<file path="config.mk">
export PLATFORM = ihp-sg13g2
export DESIGN_NAME = sequence_generator
export DESIGN_NICKNAME = d
export VERILOG_FILES = /design/src/rtl/sequence_generator.sv
export SDC_FILE = /design/constraint.sdc
export NUM_CORES = 1
export LEC_CHECK = 0
export BUFFER_PORTS_ARGS = -buffer_cell sg13g2_buf_2
export CAP_MARGIN = 5
export CORE_UTILIZATION = 55
export CTS_BUF_LIST = sg13g2_buf_16
export DETAILED_ROUTE_END_ITERATION = 6
export PLACE_DENSITY = 0.89
export SLEW_MARGIN = 20
export SYNTH_ARGS = -nofsm -noshare
export SYNTH_HDL_FRONTEND = slang
export SYNTH_SLANG_ARGS = --single-unit
</file>
<file path="constraint.sdc">
create_clock -name clock -period 2.95 [get_ports clock]
set_clock_uncertainty 0.15 [all_clocks]
set_input_delay 0.1475 -clock clock [delete_from_list [all_inputs] [get_ports clock]]
set_output_delay 0.1475 -clock clock [all_outputs]
set_load 0.005 [all_outputs]
</file>
<file path="src/rtl/sequence_generator.sv">
// rtl/sequence_generator.sv - serial bit-pattern transmitter feeding the pattern detector
//
// Loads a 1..PAT_W bit pattern on start and shifts it out MSB-first, one bit
// per bit_en tick, optionally repeating it with a one-bit idle gap between
// passes.
//
// Ports:
//   clock       single clock, rising edge
//   reset       synchronous, active-high
//   start       level-sampled transfer request, honoured only in IDLE
//   abort       synchronous cancel back to IDLE, no done pulse
//   bit_en      bit-rate tick; every SEND/GAP/DONE step waits for it
//   pattern     bits to send; pattern[len-1:0], bit len-1 first
//   length      bit count; 0 or >PAT_W means PAT_W
//   repeats     pass count; 0 means 1
//   serial_out  registered serial bit (detector input w)
//   bit_strobe  one-clock pulse whenever serial_out takes a pattern bit
//   busy        high in SEND, GAP and DONE
//   done        one-clock pulse after the final pass
//   state       current state encoding for LED display

module sequence_generator #(
  parameter int PAT_W = 8,
  parameter int CNT_W = 4
) (
  input  logic             clock,
  input  logic             reset,
  input  logic             start,
  input  logic             abort,
  input  logic             bit_en,
  input  logic [PAT_W-1:0] pattern,
  input  logic [CNT_W-1:0] length,
  input  logic [CNT_W-1:0] repeats,
  output logic             serial_out,
  output logic             bit_strobe,
  output logic             busy,
  output logic             done,
  output logic [2:0]       state
);

  typedef enum logic [2:0] {
    IDLE = 3'b000,
    SEND = 3'b001,
    GAP  = 3'b010,
    DONE = 3'b011
  } state_t;

  localparam logic [CNT_W-1:0] FULL_LEN = CNT_W'(PAT_W);
  localparam logic [CNT_W-1:0] CNT_ONE  = CNT_W'(1);

  state_t           state_q, state_n;
  logic [PAT_W-1:0] shreg_q, shreg_n;     // bits still to send, next bit at MSB
  logic [PAT_W-1:0] pat_q, pat_n;         // left-aligned copy used to reload each pass
  logic [CNT_W-1:0] len_q, len_n;
  logic [CNT_W-1:0] bit_cnt_q, bit_cnt_n;
  logic [CNT_W-1:0] pass_cnt_q, pass_cnt_n;
  logic             serial_q, serial_n;
  logic             strobe_q, strobe_n;
  logic             done_q, done_n;

  logic [CNT_W-1:0] len_clamp;
  logic [CNT_W-1:0] rep_clamp;
  logic [PAT_W-1:0] aligned;
  int               shift_amt;

  // Clamp the request fields and left-align the used bits so the shifter
  // always emits from the MSB regardless of length.
  always_comb begin
    len_clamp = length;
    if (length == '0 || length > FULL_LEN) begin
      len_clamp = FULL_LEN;
    end
    rep_clamp = repeats;
    if (repeats == '0) begin
      rep_clamp = CNT_ONE;
    end
    shift_amt = PAT_W - int'(len_clamp);
    aligned   = pattern << shift_amt;
  end

  // Next-state and next-output logic. Every register holds by default, and
  // the pulses (bit_strobe, done) default low so they last exactly one clock.
  always_comb begin
    state_n    = state_q;
    shreg_n    = shreg_q;
    pat_n      = pat_q;
    len_n      = len_q;
    bit_cnt_n  = bit_cnt_q;
    pass_cnt_n = pass_cnt_q;
    serial_n   = serial_q;
    strobe_n   = 1'b0;
    done_n     = 1'b0;

    if (abort) begin
      // Abort beats start, so abort+start in IDLE stays in IDLE.
      state_n  = IDLE;
      serial_n = 1'b0;
    end else begin
      case (state_q)
        IDLE: begin
          serial_n = 1'b0;
          if (start) begin
            shreg_n    = aligned;
            pat_n      = aligned;
            len_n      = len_clamp;
            bit_cnt_n  = len_clamp;
            pass_cnt_n = rep_clamp;
            state_n    = SEND;
          end
        end

        SEND: begin
          if (bit_en) begin
            serial_n  = shreg_q[PAT_W-1];
            strobe_n  = 1'b1;
            shreg_n   = shreg_q << 1;
            bit_cnt_n = bit_cnt_q - CNT_ONE;
            // The bit going out now is the last of this pass; it is held for
            // one more bit period by the GAP/DONE tick that follows.
            if (bit_cnt_q == CNT_ONE) begin
              if (pass_cnt_q > CNT_ONE) begin
                pass_cnt_n = pass_cnt_q - CNT_ONE;
                state_n    = GAP;
              end else begin
                state_n = DONE;
              end
            end
          end
        end

        GAP: begin
          if (bit_en) begin
            serial_n  = 1'b0;
            shreg_n   = pat_q;
            bit_cnt_n = len_q;
            state_n   = SEND;
          end
        end

        DONE: begin
          if (bit_en) begin
            serial_n = 1'b0;
            done_n   = 1'b1;
            state_n  = IDLE;
          end
        end

        default: begin
          // Unused encodings recover to IDLE.
          state_n  = IDLE;
          serial_n = 1'b0;
        end
      endcase
    end
  end

  always_ff @(posedge clock) begin
    if (reset) begin
      state_q    <= IDLE;
      shreg_q    <= '0;
      pat_q      <= '0;
      len_q      <= '0;
      bit_cnt_q  <= '0;
      pass_cnt_q <= '0;
      serial_q   <= 1'b0;
      strobe_q   <= 1'b0;
      done_q     <= 1'b0;
    end else begin
      state_q    <= state_n;
      shreg_q    <= shreg_n;
      pat_q      <= pat_n;
      len_q      <= len_n;
      bit_cnt_q  <= bit_cnt_n;
      pass_cnt_q <= pass_cnt_n;
      serial_q   <= serial_n;
      strobe_q   <= strobe_n;
      done_q     <= done_n;
    end
  end

  assign serial_out = serial_q;
  assign bit_strobe = strobe_q;
  assign done       = done_q;
  assign busy       = (state_q == SEND) || (state_q == GAP) || (state_q == DONE);
  assign state      = state_q;

endmodule

</file>
Word level (Yosys, flattened, before mapping)
Cells that the tools add are included.
- register bits: 34
- input bits: 21
- output and inout port bits: 7
- $add $sub $neg: 3
- order comparisons: 2
- equality and inequality tests: 11
- shift operators: 1
- multiplexer cells: 26
- bitwise logic cells: 3
- reduce and logical (&&, ||, !) cells: 17
- operators by type and width (cell ; number):
    two-way mux 4 bit ; 9
    << shifter 8 x 32 -> 8 bit ; 1
    two-way mux 8 bit ; 3
    one-hot mux 8 bit (3 select lines) ; 1
    two-way mux 3 bit ; 5
    inequality test 2 bit (second input constant) ; 6
    one-hot mux 3 bit (4 select lines) ; 1
    one-hot mux 4 bit (3 select lines) ; 1
    AND reduction 5 bit ; 2
    logical NOT 4 bit ; 2
    one-hot mux 4 bit (2 select lines) ; 1
    subtractor 4 x 1 -> 4 bit (second input constant) ; 2
    equality test 3 x 2 -> 1 bit (second input constant) ; 2
    AND reduction 6 bit ; 1
    OR reduction 3 bit ; 2
    subtractor 4 x 4 -> 5 bit (first input constant) ; 1
    equality test 4 x 1 -> 1 bit (second input constant) ; 1
    greater-than comparator 4 x 1 -> 1 bit (second input constant) ; 1
    greater-than comparator 4 bit (second input constant) ; 1
    two-way mux 1 bit ; 4
    OR reduction 2 bit ; 2
    equality test 3 x 1 -> 1 bit (second input constant) ; 1
    logical NOT 3 bit ; 1
    logical OR 1 bit ; 3
    7 further kinds ; 9

Depth between registers and ports, before layout
Gate-level depths: netlist of the first run.
- depth after elaboration: 7
- gate-level depth with buffers: 8
- depth with buffers taken out: 5

Least setup slack after synthesis of the first run
Ideal clock, no wire load.
- path type: reg-to-reg
- start: register state_q[0], in the netlist state[0]
- end: register shreg_q[5]
- setup time: 129 ps
- data arrival time: 940 ps
- required time: 2671 ps
- slack: 1731 ps
- stages on the path, launching flop included: 8
- buffers on the path: 2
- period minus slack after synthesis: 1219 ps
- cell sequence: dfrbpq_1 > buf_4 > mux2_1 > mux2_1 > nand2b_1 > buf_2 > mux2_1 > o21ai_1
- word-level cells in the longest chain between the ends: 3
- elaborated cells between the ends (all ways): 9
- ends and longest elaborated chain (item ; RTL line ; source):
    start: declaration ; 51 ; state_t state_q, state_n;
    start signal: assignment ; 169 ; state_q <= state_n;
    equality test 3 x 1 -> 1 bit, or another cell as far along ; 99 ; case (state_q)
    inequality test 2 bit (no source line) or nonzero test 3 bit (tied branches) ; n/a ;
    AND reduction 5 bit (no source line) ; n/a ;
    end signal: assignment ; 170 ; shreg_q <= shreg_n;
    end: declaration ; 52 ; logic [PAT_W-1:0] shreg_q, shreg_n;
Parallel ways exist; a longest one is shown, timed or not.
A chain may end at the register's enable or synchronous reset.

Worst setup path after layout of the first run
- start: register state_q[1], in the netlist state[1]
- end: register shreg_q[6]
Same word-level chain as after synthesis.

==> metrics, run 1 <==
Sw Ratio=18.1%; internal power=1.14 mW; syn avg cell area=14.1 sq um; GPL Wtd Cong=0.538; Pwr Total=1.39 mW; post-cts resize count=0; share of cells above drive strength 1=11.7%; xor/xnor share of the synthesized area=0.355%; crit path capture type=flop; Area Growth Syn to Fin=22.3%; total CTS buffers=9; Max Cap Viol=0; PD cells=278 nW/um^2; setup repair after global routing missed its margin=false; final setup fails=0; CP max-delay cell=nor4_2; Metal4 WL=489 um; HPWL Detailed=6120 um; Top delay family on crit path=buffers and inverters; relative slew slack=88.5%; count of cell types in the netlist=32; #FFs+latches synth=33; worst hold start=bit_en; # IOs=28; n_taps=0; max-fanout violation count=0; final wirelength=8090 um; clk root buf=buf_16; Reg2Reg Setup Slack=1380 ps; reg2reg path depth=6; fin crit share=53.1%; synthesized area=4090 sq um; Leak=161 nW; antenna-violating nets left=0; IO Port Bufs=26; First DRT Iteration DRCs=143; largest net degree at the start of global routing=9; Metal3 Wirelength=3420 um; Worst EP arrival=1450 ps; Layout Nets=384; row cnt=22; ant diodes=0; GR Util All Layers=8.07%; power share of the clock group=44.2%; critical path fanouts, max=8; ys flop type=dfrbpq_1; Synth warnings=1; Die H=121 um; Syn Inst Count=290; Seq pwr share=46.4%; Worst Hold Endpoint=bit_strobe$_SDFF_PP0_; kind of critical path=reg -> reg; post-synth top area share=39.5%; htree depth=3; initial antenna violation count=0; Cell Count Post-Placement=351; CTS tree=done; Die ar.=14,700 sq um; worst skew pair latency=160 ps; clk slew on worst S/H paths=20 ps; Via density=6.06; CP most frequent cell=buf_1; Metal2 wire length=4180 um; Slew Viols, Final=0; main combinational cell family by area after synthesis=simple AND/OR/NAND/NOR gates; compound-cell area share of the yosys netlist=19.3%; non-filler instance count after layout=368; P_sw=252 uW; TNS Setup=0 ps; area leader, netlist=dfrbpq_1; DRT Pass-1 Iters=4; peak supply drop=0.00519 V; core footprint=7150 sq um; Synth area leaders=dfrbpq_1 39%, o21ai_1 8.4%, mux2_1 7.1%; vias in the first global route=2,235; Worst-Margin Slew=288 ps; initial core utilization=57.3%; Gate power share=9.4%; CP Cell Sequence=buf_1 > buf_1 > nor4_2 > buf_1 > nand2_2 > o21ai_1; max incr delay on CP=260 ps; GR Overflow Total=0; via count=2,231; first-pass GRT wire length=13,100 um; reg-to-reg startpoint=state[1]$_SDFFE_PP0P_; Req. time, crit path=2830 ps; hold crit path type=in -> reg; max frequency=638 MHz; status=finished, final reports clean; top cells by count, synth=38 x o21ai_1, 33 x dfrbpq_1, 29 x nor2_1; DR DRC count=0; top-count cell post-synth=o21ai_1; CP bufs+invs=3; post-synthesis sequential area ratio=39.5%; FF-to-FF End=shreg_q[6]$_SDFFE_PP0P_; final hold viol count=0; cell depth of the worst min-delay path=3; critical path launch point type=flop; Die X=121 um; CTS Buffer Depth=2; simple-gate share of the synthesized area=27.9%; post-synthesis mux area share=7.09%; drt wl/cell=22.0 um; clk sink count=33; crit path time final=1570 ps
-- registers in the layout, indices dropped and copies added, names as in the netlist --
register	count
bit_cnt_q	4
done	1
len_q	4
shreg_q	8
pat_q	8
bit_strobe	1
serial_out	1
state	2
pass_cnt_q	4
-- routing by layer --
layer   track usage [%]  share of wire [%]
Metal2             20.8                 52
Metal3             12.0                 42
Metal4            0.485                6.0
Metal5                0              0.037
-- kinds of logic after synthesis --
kind of cell           count (synthesis)
buffers and inverters                 29
XOR/XNOR                               1
multiplexers                          16
other                                  2
AND/OR/NAND/NOR                      128
flip-flops                            33
AO/OA/AOI/OAI                         81
-- cells in the final DEF (no fill, tap or decap), drive strengths merged, types with 3 or more instances in the layout --
cell     n
buf     55
o21ai   38
dfrbpq  33
tiehi   33
nor2    30
a21oi   25
nand2   25
inv     19
mux2    16
nor2b   15
a22oi   12
or2     11
nor3    10
nand3    9
and2     8
nand2b   7
a221oi   6
nand3b   5
nor4     3
-- cell type report --
type / count / area (sq um)
Multi-Input combinational cell: 226 / 2240
Fill cell: 364 / 2140
Sequential cell: 33 / 1620
Clock buffer: 9 / 408
Timing Repair Buffer: 47 / 397
Tie cell: 34 / 247
Inverter: 12 / 65.3
Clock inverter: 7 / 38.1
-- power groups by stage --
stage	registers, mW	logic [mW]	clock network [mW]
2_1_floorplan	0.646	0.0930	0
3_3_place_gp	0.649	0.123	0
3_5_place_dp	0.650	0.127	0
4_1_cts	0.646	0.129	0.624
5_1_grt	0.648	0.145	0.649
6_report	0.646	0.131	0.615
-- worst max path at each step --
| stage | start | to | cells past startpoint |
|---|---|---|---|
| 3_5_place_dp | state[1]$_SDFFE_PP0P_ | shreg_q[6]$_SDFFE_PP0P_ | 6 |
| 2_1_floorplan | state[0]$_SDFFE_PP0P_ | shreg_q[5]$_SDFFE_PP0P_ | 7 |
| 6_report | state[1]$_SDFFE_PP0P_ | shreg_q[6]$_SDFFE_PP0P_ | 6 |
| 5_1_grt | state[1]$_SDFFE_PP0P_ | shreg_q[7]$_SDFFE_PP0P_ | 6 |
| 3_3_place_gp | state[1]$_SDFFE_PP0P_ | pat_q[1]$_SDFFE_PP0P_ | 7 |
| 4_1_cts | state[1]$_SDFFE_PP0P_ | pat_q[6]$_SDFFE_PP0P_ | 6 |
-- per-stage QoR --
| stage | area [sq um] | hold slack (ps) | setup WS, ps | util (%) |
|---|---|---|---|---|
| after floorplan | 4330 | 91.6 | 1730 | - |
| after global placement | 4550 | 134 | 1520 | 63.6 |
| after detailed placement | 4550 | 141 | 1440 | 63.6 |
| after CTS | 5010 | 39.0 | 1400 | 70.1 |
| after global routing | 5010 | 42.0 | 1270 | 70.1 |
| final | 5010 | 47.7 | 1380 | 70.1 |
-- worst reg2reg max path, stage delays in order, from the launching register on --
cell      delay, ps
dfrbpq_1        200
buf_1           160
buf_1           210
nor4_2          260
buf_1           230
nand2_2         120
o21ai_1         100
-- timing repair --
action,CTS,global route
setup buffers,0,0
hold buffers,1,0
endpoints found under the hold margin,2,0
No activity file was read; power rests on OpenSTA's default activity.
==> run 2, diff against run 1 <==
Clock period 2.95 ns to 1.6 ns, I/O delays scaled along.
==> metrics, run 2 (synthesis gave the netlist of run 1 again) <==
Max Cap Viol=0 (unchanged); Die X=121 um (unchanged); final hold viol count=0 (unchanged); setup repair after global routing missed its margin=false; Worst-Margin Slew=260 ps (-28.6 ps); Metal4 Use GR=0.291% (-0.19 points); CTS Buffer Depth=2 (unchanged); Metal4 WL=313 um (-36%); critical path launch point type=input port; max-fanout violation count=0 (unchanged); max frequency=680 MHz; drt wl/cell=22.0 um (+0.15%); CP Depth=8 (+2); total CTS buffers=9 (unchanged); max incr delay on CP=350 ps (+90 ps); Die ar.=14,700 sq um (unchanged); CP bufs+invs=3 (unchanged); DRT Pass-1 Iters=4 (unchanged); CP max-delay cell=dlygate4sd3_1; Worst EP arrival=1360 ps (-90 ps); initial core utilization=57.3% (unchanged); ant diodes=0 (unchanged); via count=2,256 (+1.1%); GR Util All Layers=8.17% (+0.11 points); relative slew slack=89.6% (+1.1 points); Top delay family on crit path=buffers and inverters; Pwr Total=2.59 mW (+86%); PD cells=510 nW/um^2 (+84%); hold crit path type=in -> reg; largest net degree at the start of global routing=9 (unchanged); CP most frequent cell=buf_2; clk root buf=buf_16; critical path fanouts, max=8 (unchanged); Metal3 Usage GRT=11.7% (-0.37 points); IO Port Bufs=26 (unchanged); clk sink count=33 (unchanged); Slew Viols, Final=0 (unchanged); First DRT Iteration DRCs=152 (+6.3%); Metal2 wire length=4410 um (+5.7%); clk slew on worst S/H paths=20 ps (about the same); non-filler instance count after layout=373 (+1.4%); first-pass GRT wire length=13,400 um (+2.7%); GR peak layer=Metal2; worst skew pair latency=160 ps (about the same); reg2reg path depth=8 (+2); Layout Nets=389 (+1.3%); Leak=156 nW (-3.0%); HPWL Detailed=6180 um (+0.97%); GR Util Metal2=22.0% (+1.2 points); Largest regs=pat_q x8, shreg_q x8; Req. time, crit path=1480 ps (-1350 ps); fin crit share=91.9%; Area Growth Syn to Fin=23.8%; antenna-violating nets left=0 (unchanged); core footprint=7150 sq um (unchanged); CTS tree=done; Filler cells=364 (unchanged); GR Overflow Total=0 (unchanged); Via density=6.05 (-0.23%); n_taps=0 (unchanged); initial antenna violation count=0 (unchanged); htree depth=3 (unchanged); most frequent cells in the layout=38 x o21ai_1, 33 x dfrbpq_1, 33 x tiehi; vias in the first global route=2,215 (-0.89%); Metal3 Wirelength=3470 um (+1.4%); Die H=121 um (unchanged); crit path capture type=flop; Setup WS post-layout=129 ps (-1250 ps); final wirelength=8210 um (+1.5%); Place WS=178 ps (-1260 ps); Cell Count Post-Placement=354 (+0.85%); final setup fails=0 (unchanged); cell depth of the worst min-delay path=3 (unchanged); TNS Setup=0 ps (unchanged); # IOs=28 (unchanged); peak supply drop=0.00560 V (+7.9%); share of cells above drive strength 1=12.6% (+0.92 points); status=finished, final reports clean; commonest non-fill, non-tap cell in the layout=o21ai_1; kind of critical path=in -> reg; crit path time final=1470 ps; row cnt=22 (unchanged); GPL Wtd Cong=0.530 (-1.5%); CP Cell Sequence=dlygate4sd3_1 > buf_2 > nor2b_1 > mux2_1 > nand2b_1 > buf_2 > a221oi_1 > a21oi_1; DR DRC count=0 (unchanged)
-- run 2: cell types whose count changed in the layout (fill, tap and decap cells not counted) --
cell | previous run | this run
dlygate4sd3_1 | 1 | 3
buf_1 | 20 | 19
buf_2 | 26 | 30
-- run 2: path summary, 6_finish.rpt --
path	slack, ps	from	endpoint
worst max-delay path	130	bit_en	shreg_q[4]$_SDFFE_PP0P_
worst min-delay path	10	pattern[0]	pat_q[0]$_SDFFE_PP0P_
worst max register to register	170	state[0]$_SDFFE_PP0P_	bit_cnt_q[3]$_SDFFE_PP0P_
worst min register to register	140	pat_q[6]$_SDFFE_PP0P_	pat_q[6]$_SDFFE_PP0P_
-- run 2: layout make-up --
type,instances,area (sq um),share of cell area (%)
clock buffer,9,408,8.05
sequential,33,1620,31.9
multi-input combinational,226,2240,44.1
timing repair buffer,52,459,9.06
tie,34,247,4.87
inverter,12,65.3,1.29
clock inverter,7,38.1,0.752
-- run 2: worst reg2reg max path, stage delays in order, from the launching register on --
cell	delay, ps
dfrbpq_1	270
buf_1	140
buf_1	120
buf_2	150
nor2b_1	120
a21oi_1	80
o21ai_1	60
o21ai_1	70
o21ai_1	110
-- run 2: where the power goes --
part           internal [mW]  switching [mW]
Sequential              1.17          0.0186
Clock                  0.829           0.319
Combinational          0.104           0.142
-- run 2: per-stage QoR --
stage / area [sq um] / hold slack (ps) / utilization [%]
detailed placement: 4570 / 121 / 64.0
finish: 5070 / 10.5 / 70.9
floorplan: 4330 / 24.1 / -
CTS: 5070 / 6.04 / 70.9
global placement: 4570 / 109 / 64.0
global route: 5070 / 26.5 / 70.9
-- run 2: timing repair --
| action | 4_1_cts | 5_1_grt |
|---|---|---|
| gates resized for setup | 0 | 1 |
| hold buffers | 3 | 0 |
| endpoints found under the setup margin | 0 | 1 |
| hold endpoints to repair | 6 | 0 |
| setup buffers | 0 | 0 |
-- run 2: routing by layer --
layer | share of wire (%) | up-vias
Metal5 | 0.15 | -
Metal4 | 3.8 | 2
Metal3 | 42 | 57
Metal2 | 54 | 1037
Metal1 | - | 1160
==> run 3, diff against run 2 <==
Settings changed: PLACE_DENSITY 0.89 to 0.88.
==> metrics, run 3 (synthesis gave the netlist of run 1 again) <==
status=finished, final reports clean; htree depth=3 (unchanged); TNS Setup=0 ps (unchanged); first-pass GRT wire length=13,000 um (-3.5%); PD cells=507 nW/um^2 (-0.49%); setup repair after global routing missed its margin=false; max incr delay on CP=340 ps (about the same); Metal2 wire length=4090 um (-7.4%); most frequent cells in the layout=38 x o21ai_1, 33 x dfrbpq_1, 33 x tiehi; # IOs=28 (unchanged); Worst-Margin Slew=274 ps (+14.3 ps); fin crit share=93.1% (+1.2 points); hold crit path type=in -> reg; antenna-violating nets left=0 (unchanged); largest net degree at the start of global routing=9 (unchanged); clk root buf=buf_16; Area Growth Syn to Fin=24.0%; Largest regs=pat_q x8, shreg_q x8; GR Util All Layers=7.90% (-0.28 points); worst skew pair latency=160 ps (about the same); First DRT Iteration DRCs=107 (-30%); CTS tree=done; CTS Buffer Depth=2 (unchanged); CP bufs+invs=3 (unchanged); GR Overflow Total=0 (unchanged); final hold viol count=0 (unchanged); DR DRC count=0 (unchanged); Die X=121 um (unchanged); kind of critical path=in -> reg; n_taps=0 (unchanged); drt wl/cell=21.4 um (-3.0%); Slew Viols, Final=0 (unchanged); Die ar.=14,700 sq um (unchanged); initial antenna violation count=0 (unchanged); Worst EP arrival=1380 ps (+20 ps); Metal4 WL=534 um (+71%); DRT Pass-1 Iters=4 (unchanged); Leak=158 nW (+0.77%); Max Cap Viol=0 (unchanged); critical path launch point type=input port; Top delay family on crit path=buffers and inverters; vias in the first global route=2,183 (-1.4%); CP max-delay cell=dlygate4sd3_1; core footprint=7150 sq um (unchanged); max frequency=671 MHz (-1.3%); Place WS=181 ps (+3.57 ps); peak supply drop=0.00679 V (+21%); CP Cell Sequence=dlygate4sd3_1 > buf_2 > nor2b_1 > mux2_1 > nand2b_1 > buf_4 > a221oi_1 > a21oi_1; critical path fanouts, max=7 (-1); Via density=5.99 (-0.97%); clk sink count=33 (unchanged); ant diodes=0 (unchanged); post-cts resize count=0 (unchanged); clk slew on worst S/H paths=20 ps (about the same); Req. time, crit path=1490 ps (about the same); final setup fails=0 (unchanged); IO Port Bufs=26 (unchanged); GPL Wtd Cong=0.508 (-4.1%); row cnt=22 (unchanged); max-fanout violation count=0 (unchanged); final wirelength=7990 um (-2.7%); Cell Count Post-Placement=355 (+0.28%); crit path capture type=flop; Sequential cell area=1620 sq um (unchanged); Metal3 Wirelength=3360 um (-3.0%); relative slew slack=89.1% (-0.57 points); Reg2Reg Setup Slack=150 ps (-20 ps); initial core utilization=57.3% (unchanged); HPWL Detailed=6170 um (about the same); total CTS buffers=9 (unchanged); commonest non-fill, non-tap cell in the layout=o21ai_1; non-filler instance count after layout=374 (+0.27%); Die H=121 um (unchanged); multi-input logic area=2240 sq um (unchanged); Filler cells=362 (-0.55%); Setup WS post-layout=110 ps (-19.5 ps); crit path time final=1490 ps (+19.5 ps); Layout Nets=390 (+0.26%); share of cells above drive strength 1=11.8% (-0.84 points); via count=2,240 (-0.71%)
run 3: changes by cell type in the layout (fill, tap and decap cells not counted):
cell | before | now
buf_1 | 19 | 23
buf_2 | 30 | 26
buf_4 | 0 | 1
run 3: worst reg2reg max path, stage delays in order (launching register included):
cell,delay [ps]
dfrbpq_1,210
buf_1,150
buf_1,190
buf_1,210
mux2_1,200
mux2_1,120
nand2_1,40
a21oi_1,50
run 3: layout make-up:
type / instances / share of cell area (%)
flip-flops and latches: 33 / 31.8
tie cells: 34 / 4.86
repair buffers: 53 / 9.19
multi-input cells: 226 / 44.0
clock inverters: 7 / 0.751
clock buffers: 9 / 8.04
inverters: 12 / 1.29
run 3: timing repair:
action                    CTS  global route
hold buffers                3             0
hold endpoints to repair    4             0
setup buffers               0             0
run 3: worst paths after layout:
kind                                             from                   endpoint  cells after the start
worst max register to register  state[0]$_SDFFE_PP0P_  bit_cnt_q[1]$_SDFFE_PP0P_                      7
worst max-delay path                           bit_en    shreg_q[4]$_SDFFE_PP0P_                      8
worst min-delay path                       pattern[0]      pat_q[0]$_SDFFE_PP0P_                      3
worst min register to register  pat_q[6]$_SDFFE_PP0P_      pat_q[6]$_SDFFE_PP0P_                      2
run 3: metrics by stage:
step                power, mW  util, %  hold slack (ps)  cell area [sq um]
global placement         1.43     64.1              116               4580
CTS                      2.59     71.1             5.52               5080
floorplan                1.36        -             24.1               4330
global route             2.66     71.1             30.9               5080
detailed placement       1.43     64.1              128               4580
finish                   2.58     71.1             6.02               5080
run 3: layer usage:
metal / vias up / part of all wire, % / GRT usage (%)
Metal1: 1161 / - / -
Metal2: 989 / 51 / 21.0
Metal3: 90 / 42 / 11.7
Metal4: 0 / 6.7 / 0
Metal5: - / 0 / 0
run 3: where the power goes:
part	internal [mW]	switching (mW)
Combinational	0.104	0.142
Sequential	1.17	0.0178
Clock	0.828	0.311
